$ cat src/rtl/ddr_param_bank_if.sv
// Host-side config write port for ddr_param_bank: valid/ready handshake plus error pulse.
interface ddr_param_bank_if #(
    parameter int CH_ID_W = 2,
    parameter int DATA_W  = 64
);
    logic               cfg_valid;
    logic               cfg_ready;
    logic [CH_ID_W-1:0] cfg_ch;
    logic [3:0]         cfg_id;
    logic [DATA_W-1:0]  cfg_data;
    logic               cfg_err;

    modport master (
        output cfg_valid, cfg_ch, cfg_id, cfg_data,
        input  cfg_ready, cfg_err
    );

    modport slave (
        input  cfg_valid, cfg_ch, cfg_id, cfg_data,
        output cfg_ready, cfg_err
    );
endinterface

$ cat src/rtl/ddr_param_bank.sv
// Per-channel shadow/active parameter bank with busy-deferred commit.
// Optional shadow readback port enabled by DDR_PARAM_READBACK_EN.
module ddr_param_bank #(
    parameter int ADDR_WIDTH = 33,
    parameter int DATA_W     = 64,
    parameter int NUM_CH     = 2,
    parameter int CH_ID_W    = 2
) (
    input  logic                         clk,
    input  logic                         rst_n,
    ddr_param_bank_if.slave              cfg,
    input  logic [NUM_CH-1:0]            ch_busy,
    output logic [NUM_CH-1:0]            ch_start,
    output logic [NUM_CH-1:0]            ch_pending,
    output logic [NUM_CH*32-1:0]         act_ops,
    output logic [NUM_CH*32-1:0]         act_stride,
    output logic [NUM_CH*ADDR_WIDTH-1:0] act_addr,
    output logic [NUM_CH*16-1:0]         act_burst,
    output logic [NUM_CH*32-1:0]         act_length,
    output logic [NUM_CH*4-1:0]          act_mode
`ifdef DDR_PARAM_READBACK_EN
    ,
    input  logic [CH_ID_W-1:0]           rd_ch,
    input  logic [3:0]                   rd_id,
    output logic [DATA_W-1:0]            rd_data
`endif
);

    localparam int USED_W = (ADDR_WIDTH > 32) ? ADDR_WIDTH : 32;

    logic [31:0]           sh_ops_q    [NUM_CH];
    logic [31:0]           sh_stride_q [NUM_CH];
    logic [ADDR_WIDTH-1:0] sh_addr_q   [NUM_CH];
    logic [15:0]           sh_burst_q  [NUM_CH];
    logic [31:0]           sh_length_q [NUM_CH];
    logic [3:0]            sh_mode_q   [NUM_CH];

    logic [31:0]           ac_ops_q    [NUM_CH];
    logic [31:0]           ac_stride_q [NUM_CH];
    logic [ADDR_WIDTH-1:0] ac_addr_q   [NUM_CH];
    logic [15:0]           ac_burst_q  [NUM_CH];
    logic [31:0]           ac_length_q [NUM_CH];
    logic [3:0]            ac_mode_q   [NUM_CH];

    logic [NUM_CH-1:0] pending_q, start_q, commit_req, load;
    logic              err_q;
    logic              ch_ok, id_ok, burst_zero, xfer, wr_ok;

    always_comb begin
        cfg.cfg_ready = 1'b1;
        for (int c = 0; c < NUM_CH; c++) begin
            if (int'(cfg.cfg_ch) == c) cfg.cfg_ready = !pending_q[c];
        end
        ch_ok      = int'(cfg.cfg_ch) < NUM_CH;
        id_ok      = (cfg.cfg_id inside {4'h1, 4'h2, 4'h3, 4'h4, 4'h5, 4'h6, 4'hF});
        burst_zero = (cfg.cfg_id == 4'h4) && (cfg.cfg_data[15:0] == 16'h0);
        xfer       = cfg.cfg_valid && cfg.cfg_ready;
        wr_ok      = xfer && ch_ok && id_ok && !burst_zero;
        commit_req = '0;
        load       = '0;
        for (int c = 0; c < NUM_CH; c++) begin
            commit_req[c] = wr_ok && (cfg.cfg_id == 4'hF) && (int'(cfg.cfg_ch) == c);
            // Copy on an idle commit, or on the first idle edge after a deferred one
            load[c] = !ch_busy[c] && (commit_req[c] || pending_q[c]);
        end
    end

    always_ff @(posedge clk or negedge rst_n) begin
        if (!rst_n) begin
            err_q     <= 1'b0;
            pending_q <= '0;
            start_q   <= '0;
            for (int c = 0; c < NUM_CH; c++) begin
                sh_ops_q[c]    <= '0;
                sh_stride_q[c] <= '0;
                sh_addr_q[c]   <= '0;
                sh_burst_q[c]  <= '0;
                sh_length_q[c] <= '0;
                sh_mode_q[c]   <= '0;
                ac_ops_q[c]    <= '0;
                ac_stride_q[c] <= '0;
                ac_addr_q[c]   <= '0;
                ac_burst_q[c]  <= '0;
                ac_length_q[c] <= '0;
                ac_mode_q[c]   <= '0;
            end
        end else begin
            err_q <= xfer && !wr_ok;
            for (int c = 0; c < NUM_CH; c++) begin
                start_q[c] <= load[c];
                if (commit_req[c] && ch_busy[c]) begin
                    pending_q[c] <= 1'b1;
                end else if (load[c]) begin
                    pending_q[c] <= 1'b0;
                end
                if (load[c]) begin
                    ac_ops_q[c]    <= sh_ops_q[c];
                    ac_stride_q[c] <= sh_stride_q[c];
                    ac_addr_q[c]   <= sh_addr_q[c];
                    ac_burst_q[c]  <= sh_burst_q[c];
                    ac_length_q[c] <= sh_length_q[c];
                    ac_mode_q[c]   <= sh_mode_q[c];
                end
                if (wr_ok && int'(cfg.cfg_ch) == c) begin
                    case (cfg.cfg_id)
                        4'h1:    sh_ops_q[c]    <= cfg.cfg_data[31:0];
                        4'h2:    sh_stride_q[c] <= cfg.cfg_data[31:0];
                        4'h3:    sh_addr_q[c]   <= cfg.cfg_data[ADDR_WIDTH-1:0];
                        4'h4:    sh_burst_q[c]  <= cfg.cfg_data[15:0];
                        4'h5:    sh_length_q[c] <= cfg.cfg_data[31:0];
                        4'h6:    sh_mode_q[c]   <= cfg.cfg_data[3:0];
                        default: ;
                    endcase
                end
            end
        end
    end

    assign cfg.cfg_err = err_q;
    assign ch_start    = start_q;
    assign ch_pending  = pending_q;

    for (genvar g = 0; g < NUM_CH; g++) begin : g_act
        assign act_ops[g*32 +: 32]                 = ac_ops_q[g];
        assign act_stride[g*32 +: 32]              = ac_stride_q[g];
        assign act_addr[g*ADDR_WIDTH +: ADDR_WIDTH] = ac_addr_q[g];
        assign act_burst[g*16 +: 16]               = ac_burst_q[g];
        assign act_length[g*32 +: 32]              = ac_length_q[g];
        assign act_mode[g*4 +: 4]                  = ac_mode_q[g];
    end

    if (DATA_W > USED_W) begin : g_unused
        logic unused_data;
        assign unused_data = ^cfg.cfg_data[DATA_W-1:USED_W];
    end

`ifdef DDR_PARAM_READBACK_EN
    logic [DATA_W-1:0] rd_d, rd_q;

    always_comb begin
        rd_d = '0;
        for (int c = 0; c < NUM_CH; c++) begin
            if (int'(rd_ch) == c) begin
                case (rd_id)
                    4'h1:    rd_d = DATA_W'(sh_ops_q[c]);
                    4'h2:    rd_d = DATA_W'(sh_stride_q[c]);
                    4'h3:    rd_d = DATA_W'(sh_addr_q[c]);
                    4'h4:    rd_d = DATA_W'(sh_burst_q[c]);
                    4'h5:    rd_d = DATA_W'(sh_length_q[c]);
                    4'h6:    rd_d = DATA_W'(sh_mode_q[c]);
                    default: rd_d = '0;
                endcase
            end
        end
    end

    always_ff @(posedge clk or negedge rst_n) begin
        if (!rst_n) rd_q <= '0;
        else        rd_q <= rd_d;
    end

    assign rd_data = rd_q;
`endif

endmodule

$ cat src/flat_wrapper.sv
// flat-port wrapper written by rule: the top's interface ports become plain ports
module ddr_param_bank_flat 
#(
    parameter int ADDR_WIDTH = 33,
    parameter int DATA_W     = 64,
    parameter int NUM_CH     = 2,
    parameter int CH_ID_W    = 2
)
  (clk, rst_n, ch_busy, ch_start, ch_pending, act_ops, act_stride, act_addr, act_burst, act_length, act_mode, cfg_cfg_valid, cfg_cfg_ch, cfg_cfg_id, cfg_cfg_data, cfg_cfg_ready, cfg_cfg_err);
  ddr_param_bank_if #(.CH_ID_W(CH_ID_W), .DATA_W(DATA_W)) cfg_i ();
  input  logic clk;
  input  logic rst_n;
  input  logic [NUM_CH-1:0] ch_busy;
  output logic [NUM_CH-1:0] ch_start;
  output logic [NUM_CH-1:0] ch_pending;
  output logic [NUM_CH*32-1:0] act_ops;
  output logic [NUM_CH*32-1:0] act_stride;
  output logic [NUM_CH*ADDR_WIDTH-1:0] act_addr;
  output logic [NUM_CH*16-1:0] act_burst;
  output logic [NUM_CH*32-1:0] act_length;
  output logic [NUM_CH*4-1:0] act_mode;
  input wire logic [$bits(cfg_i.cfg_valid)-1:0] cfg_cfg_valid;
  input wire logic [$bits(cfg_i.cfg_ch)-1:0] cfg_cfg_ch;
  input wire logic [$bits(cfg_i.cfg_id)-1:0] cfg_cfg_id;
  input wire logic [$bits(cfg_i.cfg_data)-1:0] cfg_cfg_data;
  output wire logic [$bits(cfg_i.cfg_ready)-1:0] cfg_cfg_ready;
  output wire logic [$bits(cfg_i.cfg_err)-1:0] cfg_cfg_err;
  assign cfg_i.cfg_valid = cfg_cfg_valid;
  assign cfg_i.cfg_ch = cfg_cfg_ch;
  assign cfg_i.cfg_id = cfg_cfg_id;
  assign cfg_i.cfg_data = cfg_cfg_data;
  assign cfg_cfg_ready = cfg_i.cfg_ready;
  assign cfg_cfg_err = cfg_i.cfg_err;
  ddr_param_bank #(.ADDR_WIDTH(ADDR_WIDTH), .DATA_W(DATA_W), .NUM_CH(NUM_CH), .CH_ID_W(CH_ID_W)) u_core (.clk(clk), .rst_n(rst_n), .cfg(cfg_i), .ch_busy(ch_busy), .ch_start(ch_start), .ch_pending(ch_pending), .act_ops(act_ops), .act_stride(act_stride), .act_addr(act_addr), .act_burst(act_burst), .act_length(act_length), .act_mode(act_mode));
endmodule
$ cat config.mk
export PLATFORM = asap7
export DESIGN_NAME = ddr_param_bank_flat
export DESIGN_NICKNAME = d
export VERILOG_FILES = /design/src/rtl/ddr_param_bank_if.sv /design/src/rtl/ddr_param_bank.sv /design/src/flat_wrapper.sv
export SDC_FILE = /design/constraint.sdc
export NUM_CORES = 1
export LEC_CHECK = 0
export ABC_AREA = 0
export BUFFER_PORTS_ARGS = -buffer_cell BUFx2_ASAP7_75t_R
export CORE_MARGIN = 2.5
export CORE_UTILIZATION = 53
export CORNER = BC
export DETAILED_ROUTE_END_ITERATION = 12
export GPL_ROUTABILITY_DRIVEN = 0
export GPL_TIMING_DRIVEN = 1
export PLACE_DENSITY = 0.78
export SLEW_MARGIN = 20
export SYNTH_ARGS = -nofsm -noshare
export SYNTH_HDL_FRONTEND = slang
export SYNTH_SLANG_ARGS = --single-unit
$ cat constraint.sdc
# times in ps, capacitances in fF
create_clock -name clk -period 200 [get_ports clk]
set_input_delay 30 -clock clk [delete_from_list [all_inputs] [get_ports clk]]
set_output_delay 30 -clock clk [all_outputs]
set_load 2 [all_outputs]
==> impl.org, run 1 <==
** Outcome
- Run status :: finished, violations left
- The final reports fail on negative setup slack.

** Die
- Area of the placeable core :: 723 sq um
- Once the floorplan was initialized, standard cells occupied about 54% of the core.
- DIE HEIGHT :: between 30 and 40 um
- 379 I/O pins were placed.
- Horizontal die dimension :: 32.1 um
- The floorplan step defined a die boundary enclosing 1030 sq um.
- The initialized floorplan defines 99 standard-cell rows.

** Routing
- Number of iterations in the first detailed-routing pass :: 5
- For this run, design rule violations remaining after detail routing come to 0.
- For this block, the routed nets add up to between 10000 and 15000 um of wire.
- 1st-iter DRT viols :: 845
- Final ANT Viol Nets :: 0
- Vias :: 28300
- Post-detailed-route via-to-cell ratio :: 7.16
- Dividing the detail-routed wire length by the instance count gives around 2.6 um.

** Layout
- The area growth from synthesis to layout is 25.6%.
- Antenna diode count :: 0
- After routing the design area is 490 sq um.
- At the end of the flow, the number of nets in the layout was between 3000 and 4000.
- Share of layout cells above drive strength 1 :: 32.9%

** Logic synthesis
- Among all flip-flop cells after synthesis, the most frequent one is DFFASRHQNx1.
- After synthesis, the mean cell area works out to 0.153 sq um.
- Post-synthesis sequential area ratio :: 58.4%
- Synth Register Bits :: ~600
- Post-synthesis instance total :: 2556
- The netlist uses 27 different library cells.
- Leading post-synthesis cells by cell area :: DFFASRHQNx1 58%, OA21x2 9.6%, AOI21x1 6.4%, INVx1 5.6%, AO21x1 5.1%
- Summing every instance area after synthesis gives 390 sq um.
- Top post-synthesis cells by count :: 601 x DFFASRHQNx1, 497 x INVx1, 368 x OA21x2, 226 x AO21x1, 213 x AOI21x1
- DFFASRHQNx1 takes more of the synthesized area than any other cell.
- The share of synthesized area in the top cell type comes to about three fifths.
- Share of flip-flops with an asynchronous set or reset :: 100%
- Count leader, synth :: DFFASRHQNx1
- Synth warnings :: 1

** Clock tree
- Max Root-Sink Buffers :: 3
- Clock buffers created by TritonCTS :: 31
- Total number of H-tree levels :: 1
- CTS placed an instance of BUFx8 at the clock tree root.
- Clock latency on the worst-skew pair :: 80 ps
- Number of sinks driven by the clock tree :: 601
- TritonCTS built the clock tree.
- Worst-path clk slew :: 17 ps

** Worst setup path
- Worst path required time :: 263 ps
- The critical path in this run is classified as flop to flop.
- Worst-path cell chain :: NAND2x1 -> OA21x2 -> OR4x1 -> OA21x2 -> BUFx6f -> NOR2x2 -> BUFx6f -> BUFx12f -> BUFx12f -> AOI21x1
- Worst-path fanout max :: 7
- STA classifies the critical path endpoint as a flop.
- On the worst path, the slowest cell contributes a delay of about 46 ps.
- Worst path arrival time :: roughly 300 ps
- Worst-path cell with the longest stage delay :: DFFASRHQNx1
- The worst setup path is launched from a flop.

** Placed design
- Number of port buffers :: 347
- Standard cell area after detailed placement :: 458 sq um
- DP Wirelength :: 7240 um

** Global route
- Vias in the first global route :: roughly 25000
- Global router's overall resource usage :: 11.6%
- Entering global routing, the biggest net connects 62 pins.
- The first global-routing pass estimated 15200 um of wire.
- After global routing the overflow that remains totals 0.

** Timing
- Number of setup violations in the final report :: 573
- Setup repair after global routing could not meet its margin everywhere.
- Hold violation total from the final report :: 0
- Setup slack on the critical path of the routed design comes to -29.0 ps.
- Counting I/O delays and the setup requirement, the final critical path takes approximately 230 ps.
- After layout, the worst path uses 114% of the clock period.
- Based on the critical path, the design can be clocked at up to around 4400 MHz.
- Between clock sinks in the finished design, the worst skew comes to 9.18 ps.
- Worst rel slew slack :: 59.5%
- Slew at the pin closest to its max-slew limit :: 129 ps
- The total count of max-transition violations in the final report is 0.

** Power
- The worst-case IR drop observed on VDD is 13.5 mV.
- Power density relative to cell area :: 19100 nW/um^2
- Leakage power figure :: 284 nW
- Final Total Pwr :: between 9 and 10 mW

** Job
- # Max-Cap Violations :: 0

** Hold path
- Worst hold path class :: primary input to flop
==> repair_timing <==
action	CTS	global route
hold buffers	82	2
setup buffers	21	14
setup endpoints to repair	558	595
pin swaps	11	4
gates cloned	18	5
endpoints found under the hold margin	658	2
resized for setup	79	39
==> report_power, final <==
part | internal, mW | total (mW) | switching [mW]
Sequential | 4.06 | 4.33 | 0.268
Combinational | 0.773 | 1.71 | 0.937
Clock | 1.69 | 3.33 | 1.64
Total | 6.52 | 9.36 | 2.84
==> cells in the final DEF, fill, tap and decap left out, types with 19 or more instances in the layout <==
cell type | Yosys | final
DFFASRHQNx1 | 601 | 601
TIEHIx1 | 1 | 601
INVx1 | 497 | 496
BUFx2 | 116 | 427
OA21x2 | 368 | 368
AO21x1 | 226 | 226
AOI21x1 | 213 | 213
AND3x1 | 178 | 175
BUFx3 | 45 | 112
BUFx6f | 12 | 92
OR3x1 | 89 | 89
NAND2x1 | 73 | 45
BUFx12f | 1 | 39
NAND2x2 | 6 | 34
NOR2x2 | 2 | 31
BUFx16f | 0 | 28
NOR2x1 | 54 | 25
AND2x2 | 19 | 19
==> per-stage QoR <==
step	setup TNS, ps	util, %	setup WS [ps]	hold slack [ps]	cells
5_1_grt	-12804	67.8	-32.5	0.410	3947
3_5_place_dp	-15408	63.3	-34.9	38.8	3752
3_3_place_gp	-15046	63.3	-34.1	38.4	3752
2_1_floorplan	-4014	-	-13.4	13.1	3156
6_report	-9663	67.8	-29.0	2.51	3947
4_1_cts	-7849	67.2	-26.0	0.277	3927
==> worst max-delay path, delay by kind of cell (launching register included) <==
family / cells / cell delay [ps]
buffers and inverters: 4 / 67
AO/OA/AOI/OAI: 3 / 54
flip-flops: 1 / 46
AND/OR/NAND/NOR: 3 / 37
==> cell type report <==
type | instances | area (sq um)
clock buffers | 40 | 11.4
multi-input cells | 1263 | 127
well taps | 248 | 7.23
tie cells | 601 | 26.3
flip-flops and latches | 601 | 228
repair buffers | 682 | 66.3
fillers | 3493 | 233
clock inverters | 15 | 1.85
inverters | 497 | 21.8
==> kinds of logic (layout without fill, tap and decap cells) <==
family | count (synthesis) | after routing | synth area share, %
AO/OA/AOI/OAI | 816 | 816 | 21.3
buffers and inverters | 692 | 1234 | 9.89
flip-flops | 601 | 601 | 58.4
AND/OR/NAND/NOR | 446 | 447 | 10.4
other | 1 | 601 | 0.0112
==> path summary, 6_finish.rpt <==
path                       depth (start not counted)                                end                               start  slack, ps
max                                               10      u_core.act_ops[3]$_DFFE_PN0P_    u_core.ch_pending[1]$_DFFE_PN0P_        -29
min                                                5    u_core.sh_ops_q[21]$_DFFE_PN0P_                    cfg_cfg_data[21]          3
max reg2reg                                       10      u_core.act_ops[3]$_DFFE_PN0P_    u_core.ch_pending[1]$_DFFE_PN0P_        -29
min reg2reg                                        1  u_core.act_stride[15]$_DFFE_PN0P_  u_core.sh_stride_q[47]$_DFFE_PN0P_         31
max in group asynchronous                          6  u_core.act_stride[43]$_DFFE_PN0P_                               rst_n         78
min in group asynchronous                          4     u_core.sh_ops_q[6]$_DFFE_PN0P_                               rst_n          7
==> layer usage <==
| metal | wire, um | vias to the layer above | GRT usage [%] | part of all wire (%) |
|---|---|---|---|---|
| M1 | - | 9757 | - | - |
| M2 | 3090 | 15600 | 26.0 | 30 |
| M3 | 5200 | 2567 | 24.2 | 50 |
| M4 | 1720 | 304 | 4.28 | 17 |
| M5 | 387 | 2 | 2.43 | 3.7 |
| M6 | 3 | 0 | 0 | 0.029 |
| M7 | 0 | - | 0 | 0 |
==> registers in the layout, summed over array words and instances (netlist names), 8 cells and up <==
signal / flops
u_core.act_mode: 8
u_core.sh_length_q: 64
u_core.sh_ops_q: 64
u_core.sh_addr_q: 66
u_core.act_stride: 64
u_core.act_ops: 64
u_core.sh_mode_q: 8
u_core.act_burst: 32
u_core.sh_burst_q: 32
u_core.act_length: 64
u_core.sh_stride_q: 64
u_core.act_addr: 66
Power figures use the tool's default switching activity.
==> run 2: changes to the inputs <==
--- a/config.mk
+++ b/config.mk
@@ -13,7 +13,10 @@
 export DETAILED_ROUTE_END_ITERATION = 12
 export GPL_ROUTABILITY_DRIVEN = 0
 export GPL_TIMING_DRIVEN = 1
+export HOLD_SLACK_MARGIN = 12.0
+export MAX_ROUTING_LAYER = M5
 export PLACE_DENSITY = 0.78
+export RECOVER_POWER = 50
 export SLEW_MARGIN = 20
 export SYNTH_ARGS = -nofsm -noshare
 export SYNTH_HDL_FRONTEND = slang
==> impl.org, run 2 (synthesis gave the netlist of run 1 again) <==
** Clock tree
- The number of sinks on the clock net is 601 (unchanged).
- Total number of H-tree levels :: 1 (unchanged)
- The maximum buffer depth of the clock tree came to 3 (unchanged).
- The CTS tree was done (unchanged).
- The clock latency reported for the late side of the worst-skew pair was 79 ps (was 80 ps).
- Worst-path clk slew :: 20 ps (was 17 ps)
- Cell chosen for the clock root :: BUFx8 (unchanged)
- The number of buffers created by CTS came to 30 (was 31).

** Layout
- The number of antenna cells inserted came to 0 (unchanged).
- Most frequent cells in the layout: 601 x DFFASRHQNx1, 601 x TIEHIx1, 495 x INVx1, 483 x BUFx2, 370 x OA21x2 (was 601 x DFFASRHQNx1, 601 x TIEHIx1, 496 x INVx1, 427 x BUFx2, 368 x OA21x2).
- The area added between synthesis and finish is 29.1% (was 25.6%).
- The area used by multi-input combinational logic is 129 sq um (was 127 sq um).
- Final std cells w/o fill :: 4042 (was 3947)
- Area of all sequential standard cells :: 228 sq um (unchanged)
- The number of fill cells was 3427 (was 3493).
- Number of nets in the finished design :: 3845 (was 3752)
- The fraction of layout cells with a size suffix above 1 was 35.1% (was 32.9%).

** Routing
- Wire per inst :: 2.74 um (was 2.63 um)
- Number of iterations in the first detailed-routing pass :: 4 (was 5)
- The routed via count divided by cell count was 7.25 (was 7.16).
- The vias after detailed routing was 29300 (was 28300).
- The remaining antenna violation count after routing was 0 (unchanged).
- The aggregate routed wire length was 11100 um (was 10400 um).
- Remaining routing DRC violations :: 0 (unchanged)
- The initial DRC count came to 845 (unchanged).

** Timing
- The largest clock skew in the final design was 10.4 ps (was 9.18 ps).
- The peak clock frequency supported by timing is 4280 MHz (was 4370 MHz).
- The post-route clock period utilization came to 117% (was 114%).
- Slew at the pin closest to its max-slew limit :: 201 ps (was 129 ps)
- The aggregate negative setup slack came to -14209 ps (was -9663 ps).
- Worst rel slew slack :: 37.2% (was 59.5%)
- Crit path time final :: 234 ps (was 229 ps)
- The count of endpoints failing setup in the final report came to 593 (was 573).
- Setup repair after global routing missed its margin :: yes (unchanged)
- Worst hold slack across all endpoints :: 15.5 ps (was 2.51 ps)
- The worst setup margin came to -33.5 ps (was -29.0 ps).
- The final-report hold violation count came to 0 (unchanged).
- Final max-slew violation count :: 0 (unchanged)

** Die
- DIE HEIGHT :: 32.1 um (unchanged)
- The die area came to 1030 sq um (unchanged).
- The top-level I/O count was 379 (unchanged).
- The number of standard-cell rows in the floorplan came to 99 (unchanged).
- The effective utilization at floorplan came to 53.9% (unchanged).
- The placeable core region was 723 sq um (unchanged).
- Horizontal die dimension :: 32.1 um (unchanged)

** Global route
- Vias in the first global route :: 25100 (was 24700)
- The global router's overall resource usage is 15.6% (was 11.6%).
- The maximum number of pins on one net before global-route repair is 64 (was 62).
- The first-pass GRT wire length is 15600 um (was 15200 um).
- The leftover overflow at the end of global routing was 0 (unchanged).

** Worst setup path
- The cell family with the largest share of critical-path delay is compound AO/OA/AOI/OAI gates (was buffers and inverters).
- The critical path data arrival time is 291 ps (was 292 ps).
- Worst-path cell chain: INVx2 -> OA21x2 -> OR4x1 -> OA21x2 -> BUFx6f -> BUFx12f -> OA21x2 -> AOI21x1 (was NAND2x1 -> OA21x2 -> OR4x1 -> OA21x2 -> BUFx6f -> NOR2x2 -> BUFx6f -> BUFx12f -> BUFx12f -> AOI21x1).
- CP most frequent cell :: OA21x2
- The critical-path maximum fanout came to 16 (was 7).
- The start of the worst register-to-register path was u_core.ch_pending[0]$_DFFE_PN0P_ (was u_core.ch_pending[1]$_DFFE_PN0P_).
- The setup slack of the worst register-to-register path came to -34 ps (was -29 ps).
- The required time of the worst setup path was 257 ps (was 263 ps).
- The kind of end point of the critical path was a flop (unchanged).
- The buffer and inverter count on the worst path was 3 (was 4).
- Type of element launching the critical path :: flop (unchanged)
- The longest individual stage delay on the worst path is 49 ps (was 46 ps).
- The reg-to-reg endpoint was u_core.act_length[31]$_DFFE_PN0P_ (was u_core.act_ops[3]$_DFFE_PN0P_).
- The cell with the biggest individual delay on the critical path is DFFASRHQNx1 (unchanged).
- Type of the worst setup path :: flop to flop (unchanged)
- Worst Reg2Reg Path Length in Cells :: 8 (was 10)

** Power
- Final Total Pwr :: 9.40 mW (was 9.36 mW)
- The power per cell area is 18700 nW/um^2 (was 19100 nW/um^2).
- Leakage power figure :: 305 nW (was 284 nW)
- The worst-case vdd ir drop is 11.9 mV (was 13.5 mV).

** Job
- The total of max-cap violations was 0 (unchanged).

** Hold path
- The end of the worst hold path was u_core.sh_burst_q[31]$_DFFE_PN0P_ (was u_core.sh_ops_q[21]$_DFFE_PN0P_).
- Hold path start :: cfg_cfg_data[15] (was cfg_cfg_data[21])
- The cell count of the worst hold path came to 5 (unchanged).
- Worst hold path class :: primary input to flop (unchanged)

** Outcome
- Failing checks: negative setup slack (unchanged).
- Run status :: finished, violations left (unchanged)

** Placed design
- Number of port buffers :: 347 (unchanged)
- DP Wirelength :: 7170 um (was 7240 um)
- Number of cells in the design after placement :: 3741 (was 3752)
- The minimum setup slack after placement is -38.9 ps (was -34.9 ps).
[run 2: where the power goes]
part	internal, mW	switching (mW)	leakage (nW)
combinational	0.801	0.948	222
clock	1.67	1.65	12.4
sequential	4.06	0.274	70.8
[run 2: stage by stage]
| stage | utilization (%) | cell area [sq um] |
|---|---|---|
| 2_1_floorplan | - | 426 |
| 3_3_place_gp | 63.2 | 457 |
| 3_5_place_dp | 63.2 | 457 |
| 4_1_cts | 67.9 | 491 |
| 5_1_grt | 69.7 | 504 |
| 6_report | 69.7 | 504 |
[run 2: what timing repair did]
item / 4_1_cts / 5_1_grt
hold buffers: 120 / 0
resized for setup: 120 / 180
endpoints found under the setup margin: 564 / 600
setup buffers: 23 / 43
pin swaps: 19 / 56
gates cloned: 38 / 32
hold endpoints to repair: 917 / 0
[run 2: final cells by class]
class	count	area share, %
well taps	248	1.44
multi-input cells	1267	25.6
clock buffers	41	2.25
inverters	497	4.32
tie cells	601	5.22
clock inverters	15	0.330
flip-flops and latches	601	45.2
repair buffers	772	15.6
[run 2: how the worst max path moves through the flow]
stage | startpoint | endpoint | cells after the start
floorplan | cfg_cfg_data[5] | u_core.sh_mode_q[0]$_DFFE_PN0P_ | 9
global placement | cfg_cfg_data[5] | u_core.sh_burst_q[4]$_DFFE_PN0P_ | 8
detailed placement | cfg_cfg_data[5] | u_core.sh_burst_q[4]$_DFFE_PN0P_ | 8
CTS | u_core.ch_pending[0]$_DFFE_PN0P_ | cfg_cfg_ready | 5
global route | u_core.ch_pending[0]$_DFFE_PN0P_ | u_core.act_burst[18]$_DFFE_PN0P_ | 8
finish | u_core.ch_pending[0]$_DFFE_PN0P_ | u_core.act_length[31]$_DFFE_PN0P_ | 8
[run 2: tightest hold or removal path, stage by stage]
cell and delay (ps):
BUFx2 10, BUFx2 13, BUFx2 13, BUFx3 22
AO21x1 20
[run 2: layer usage]
layer | share of wire (%) | wire length, um | up-vias | global-route usage, %
M6 | 0 | 0 | 0 | -
M7 | 0 | 0 | - | -
M3 | 50 | 5530 | 2840 | 25.1
M2 | 30 | 3330 | 16200 | 27.3
M5 | 3.6 | 396 | 0 | 2.31
M4 | 16 | 1820 | 333 | 3.76
M1 | - | - | 9951 | -
==> run 3: changes to the inputs <==
--- a/config.mk
+++ b/config.mk
@@ -5,17 +5,18 @@
 export SDC_FILE = /design/constraint.sdc
 export NUM_CORES = 1
 export LEC_CHECK = 0
-export ABC_AREA = 0
+export ABC_AREA = 1
 export BUFFER_PORTS_ARGS = -buffer_cell BUFx2_ASAP7_75t_R
 export CORE_MARGIN = 2.5
-export CORE_UTILIZATION = 53
+export CORE_UTILIZATION = 54
 export CORNER = BC
+export CTS_CLUSTER_SIZE = 12
 export DETAILED_ROUTE_END_ITERATION = 12
 export GPL_ROUTABILITY_DRIVEN = 0
 export GPL_TIMING_DRIVEN = 1
 export HOLD_SLACK_MARGIN = 12.0
 export MAX_ROUTING_LAYER = M5
-export PLACE_DENSITY = 0.78
+export PLACE_DENSITY = 0.79
 export RECOVER_POWER = 50
 export SLEW_MARGIN = 20
 export SYNTH_ARGS = -nofsm -noshare
==> impl.org, run 3 <==
** Power
- Flop pwr share :: 39.6% (was 46.1%)
- Switching share of power :: 29.8% (was 30.6%)
- Net switching component of the power :: 2.92 mW (was 2.87 mW)
- The worst-case vdd ir drop is 12.8 mV (was 11.9 mV).
- Leakage power figure :: 353 nW (was 305 nW)
- Internal power of the cells :: 6.87 mW (was 6.52 mW)
- The power per cell area came to 17600 nW/um^2 (was 18700 nW/um^2).
- The proportion of power drawn by combinational gates is 16.1% (was 18.6%).
- Clock network fraction of design power :: 44.2% (was 35.3%)

** Global route
- The leftover overflow at the end of global routing was 0 (unchanged).
- Vias in the first global route :: 27300 (was 25100)
- Pin count of the biggest net entering global routing :: 80 (was 64)
- First-pass GRT wire length :: 17100 um (was 15600 um)
- The global router's overall resource usage came to 16.1% (was 15.6%).

** Worst setup path
- CP Capture Type :: flop (unchanged)
- The longest individual stage delay on the worst path came to 50 ps (was 49 ps).
- Worst-path fanout max :: 18 (was 16)
- Buf/Inv on CP :: 3 (unchanged)
- Worst path required time :: 260 ps (was 257 ps)
- Worst path arrival time :: 318 ps (was 291 ps)
- Worst-path cell chain: NAND3x1 -> AOI21x1 -> NAND2x1 -> NOR2x2 -> NAND2x2 -> NOR2x2 -> BUFx3 -> BUFx3 -> NAND2x2 -> BUFx6f -> OA21x2 (was INVx2 -> OA21x2 -> OR4x1 -> OA21x2 -> BUFx6f -> BUFx12f -> OA21x2 -> AOI21x1).
- Worst-path cell with the longest stage delay :: DFFASRHQNx1 (unchanged)
- Type of the worst setup path :: flop to flop (unchanged)
- The kind of start point of the critical path is a flop (unchanged).
- Family with the most delay on the worst path :: simple AND/OR/NAND/NOR gates (was compound AO/OA/AOI/OAI gates)

** Layout
- Antenna diode count :: 0 (unchanged)
- Fill cell total of the finished layout :: 3772 (was 3427)
- Share of layout cells above drive strength 1 :: 27.0% (was 35.1%)
- Commonest non-fill, non-tap cell in the layout :: INVx1
- The final net count came to 4255 (was 3845).
- Post-route cell area :: 556 sq um (was 504 sq um)
- The area added between synthesis and finish came to 26.1% (was 29.1%).
- Most frequent cells in the layout: 612 x INVx1, 608 x NAND2x1, 601 x DFFASRHQNx1, 601 x TIEHIx1, 468 x BUFx2 (was 601 x DFFASRHQNx1, 601 x TIEHIx1, 495 x INVx1, 483 x BUFx2, 370 x OA21x2).
- The final standard cell utilization of the core came to 68.8% (was 69.7%).
- Final std cells w/o fill :: 4446 (was 4042)

** Routing
- Post-detailed-route via-to-cell ratio :: 6.99 (was 7.25)
- Number of iterations in the first detailed-routing pass :: 6 (was 4)
- Vias :: 31100 (was 29300)
- The number of design rule violations left after detail routing came to 0 (unchanged).
- The initial DRC count is 785 (was 845).
- Final ANT Viol Nets :: 0 (unchanged)
- Wire per inst :: 2.66 um (was 2.74 um)
- Total length of routed wires :: 11800 um (was 11100 um)

** Logic synthesis
- The number of distinct library cells after synthesis is 17 (was 27).
- The cell type with the largest total area after synthesis was DFFASRHQNx1 (unchanged).
- Share of Yosys cell area claimed by the top area cell type :: 51.6% (was 58.4%)
- Synth Register Bits :: 601 (unchanged)
- Share of flip-flops with an asynchronous set or reset :: 100% (unchanged)
- Synth warnings :: 1 (unchanged)
- Leading register cell type out of synthesis :: DFFASRHQNx1 (unchanged)
- Leading post-synthesis cells by cell area :: DFFASRHQNx1 52%, NAND2x1 12%, NAND3x1 11%, OAI21x1 7.9%, OA21x2 6.9% (was DFFASRHQNx1 58%, OA21x2 9.6%, AOI21x1 6.4%, INVx1 5.6%, AO21x1 5.1%)
- The fraction of the yosys area taken by sequential cells came to 51.6% (was 58.4%).
- Count leader, synth :: NAND2x1 (was DFFASRHQNx1)
- Post-synthesis cell area :: 441 sq um (was 390 sq um)
- Post-synthesis instance total :: 2972 (was 2556)
- Top post-synthesis cells by count :: 616 x NAND2x1, 614 x INVx1, 601 x DFFASRHQNx1, 302 x NAND3x1, 300 x OAI21x1 (was 601 x DFFASRHQNx1, 497 x INVx1, 368 x OA21x2, 226 x AO21x1, 213 x AOI21x1)
- Mean cell area of the mapped netlist :: 0.149 sq um (was 0.153 sq um)

** Placed design
- The sum of net half-perimeters after detailed placement was 7890 um (was 7170 um).
- Number of cells in the design after placement :: 4183 (was 3741)
- The post-placement cell area was 511 sq um (was 457 sq um).
- Number of port buffers :: 347 (unchanged)

** Timing
- The aggregate negative setup slack was -29163 ps (was -14209 ps).
- The peak clock frequency supported by timing was 3870 MHz (was 4280 MHz).
- Setup WS post-layout :: -58.5 ps (was -33.5 ps)
- Number of setup violations in the final report :: 603 (was 593)
- Final max-slew violation count :: 0 (unchanged)
- Setup repair after global routing missed its margin :: yes (unchanged)
- Hold violation total from the final report :: 0 (unchanged)
- The transition at the pin with the smallest max-transition slack is 270 ps (was 201 ps).
- Final period util :: 129% (was 117%)
- The normalized max-slew margin came to 15.6% (was 37.2%).
- The largest clock skew in the final design is 8.69 ps (was 10.4 ps).
- Crit path time final :: 258 ps (was 234 ps)
- The hold slack came to 17.4 ps (was 15.5 ps).

** Die
- Horizontal die dimension :: 33.6 um (was 32.1 um)
- DIE HEIGHT :: 33.6 um (was 32.1 um)
- Starting density of the core :: 54.6% (was 53.9%)
- # rows :: 105 (was 99)
- Area of the placeable core :: 808 sq um (was 723 sq um)
- Die outline area :: 1130 sq um (was 1030 sq um)
- Number of top-level pins :: 379 (unchanged)

** Clock tree
- The CTS tree was done (unchanged).
- The clock latency reported for the late side of the worst-skew pair was 79 ps (about the same).
- Worst-path clk slew :: 10 ps (was 20 ps)
- The maximum buffer depth of the clock tree was 3 (unchanged).
- The number of buffers created by CTS was 56 (was 30).
- The cell chosen for the clock root is BUFx8 (unchanged).
- Total number of H-tree levels :: 2 (was 1)
- The number of sinks on the clock net came to 601 (unchanged).

** Outcome
- Failing checks :: negative setup slack (unchanged)
- Run status :: finished, violations left (unchanged)

** Hold path
- Worst hold path class :: primary input to flop (unchanged)

** Job
- The total of max-cap violations came to 0 (unchanged).
==> run 3: changes by cell type in the layout (fill, tap and decap cells not counted), sizes merged, moves of 22 or more <==
cell,previous run,this run
OR3,89,0
AOI21,213,6
NAND2,79,617
AO21,235,0
NAND3,2,302
OA21,370,298
AND2,24,2
INV,511,614
AND3,179,3
OAI21,0,300
NOR2,56,21
==> run 3: timing repair <==
action	4_1_cts	5_1_grt
hold buffers	105	0
setup buffers	36	12
setup endpoints to repair	603	603
cloned	48	4
pin swaps	6	2
hold endpoints to repair	990	0
gates resized for setup	176	33
==> run 3: cell type report <==
cell class	instances	area (sq um)	area share, %
Sequential cell	601	228	40.9
Multi-Input combinational cell	1552	172	30.9
Timing Repair Buffer	754	77.2	13.9
Inverter	614	26.9	4.84
Tie cell	601	26.3	4.72
Clock buffer	59	17.9	3.23
Tap cell	263	7.67	1.38
Clock inverter	2	0.729	0.131
==> run 3: layer usage <==
metal  track usage [%]  vias to the layer above  wire length, um
M6                   -                        0                0
M4                4.78                      292             2030
M3                24.6                     2567             5650
M5                1.84                        0              316
M1                   -                    10800                -
M7                   -                        -                0
M2                29.3                    17400             3830
==> run 3: cells by family (layout without fill, tap and decap cells) <==
| group | after synthesis | in the layout | share of synthesized area [%] |
|---|---|---|---|
| simple gates | 948 | 948 | 23.9 |
| buf+inv | 818 | 1429 | 9.54 |
| compound gates | 604 | 604 | 15.0 |
| flops | 601 | 601 | 51.6 |
| other cells | 1 | 601 | 0.00991 |
==> run 3: power groups by stage <==
| stage | Sequential (mW) | Combinational [mW] | Clock [mW] |
|---|---|---|---|
| floorplan | 3.93 | 0.995 | 0 |
| CTS | 3.88 | 1.60 | 4.33 |
| detailed placement | 3.94 | 1.54 | 0 |
| finish | 3.88 | 1.58 | 4.33 |
| global route | 3.89 | 1.67 | 4.48 |
| global placement | 3.94 | 1.52 | 0 |
==> run 3: per-stage QoR <==
step / total power [mW] / setup WS, ps
finish: 9.79 / -58.5
CTS: 9.81 / -47.7
global placement: 5.46 / -44.2
global route: 10.0 / -61.6
detailed placement: 5.48 / -47.2
floorplan: 4.92 / -44.2
==> run 3: final timing paths <==
check / endpoint / cells after the start / slack [ps] / startpoint
worst max register to register: u_core.sh_ops_q[32]$_DFFE_PN0P_ / 11 / -58 / u_core.ch_pending[1]$_DFFE_PN0P_
worst max-delay path: u_core.sh_ops_q[32]$_DFFE_PN0P_ / 11 / -58 / u_core.ch_pending[1]$_DFFE_PN0P_
min in group asynchronous: u_core.act_addr[15]$_DFFE_PN0P_ / 5 / 32 / rst_n
worst min register to register: u_core.act_length[8]$_DFFE_PN0P_ / 3 / 44 / u_core.act_length[8]$_DFFE_PN0P_
worst min-delay path: u_core.sh_burst_q[7]$_DFFE_PN0P_ / 5 / 17 / cfg_cfg_data[7]
max in group asynchronous: u_core.sh_stride_q[8]$_DFFE_PN0P_ / 6 / 2 / rst_n
==> run 3: worst min-delay path: stages <==
cell and delay [ps]:
BUFx2 11, BUFx2 13, BUFx2 13, BUFx3 19, OA21x2 21
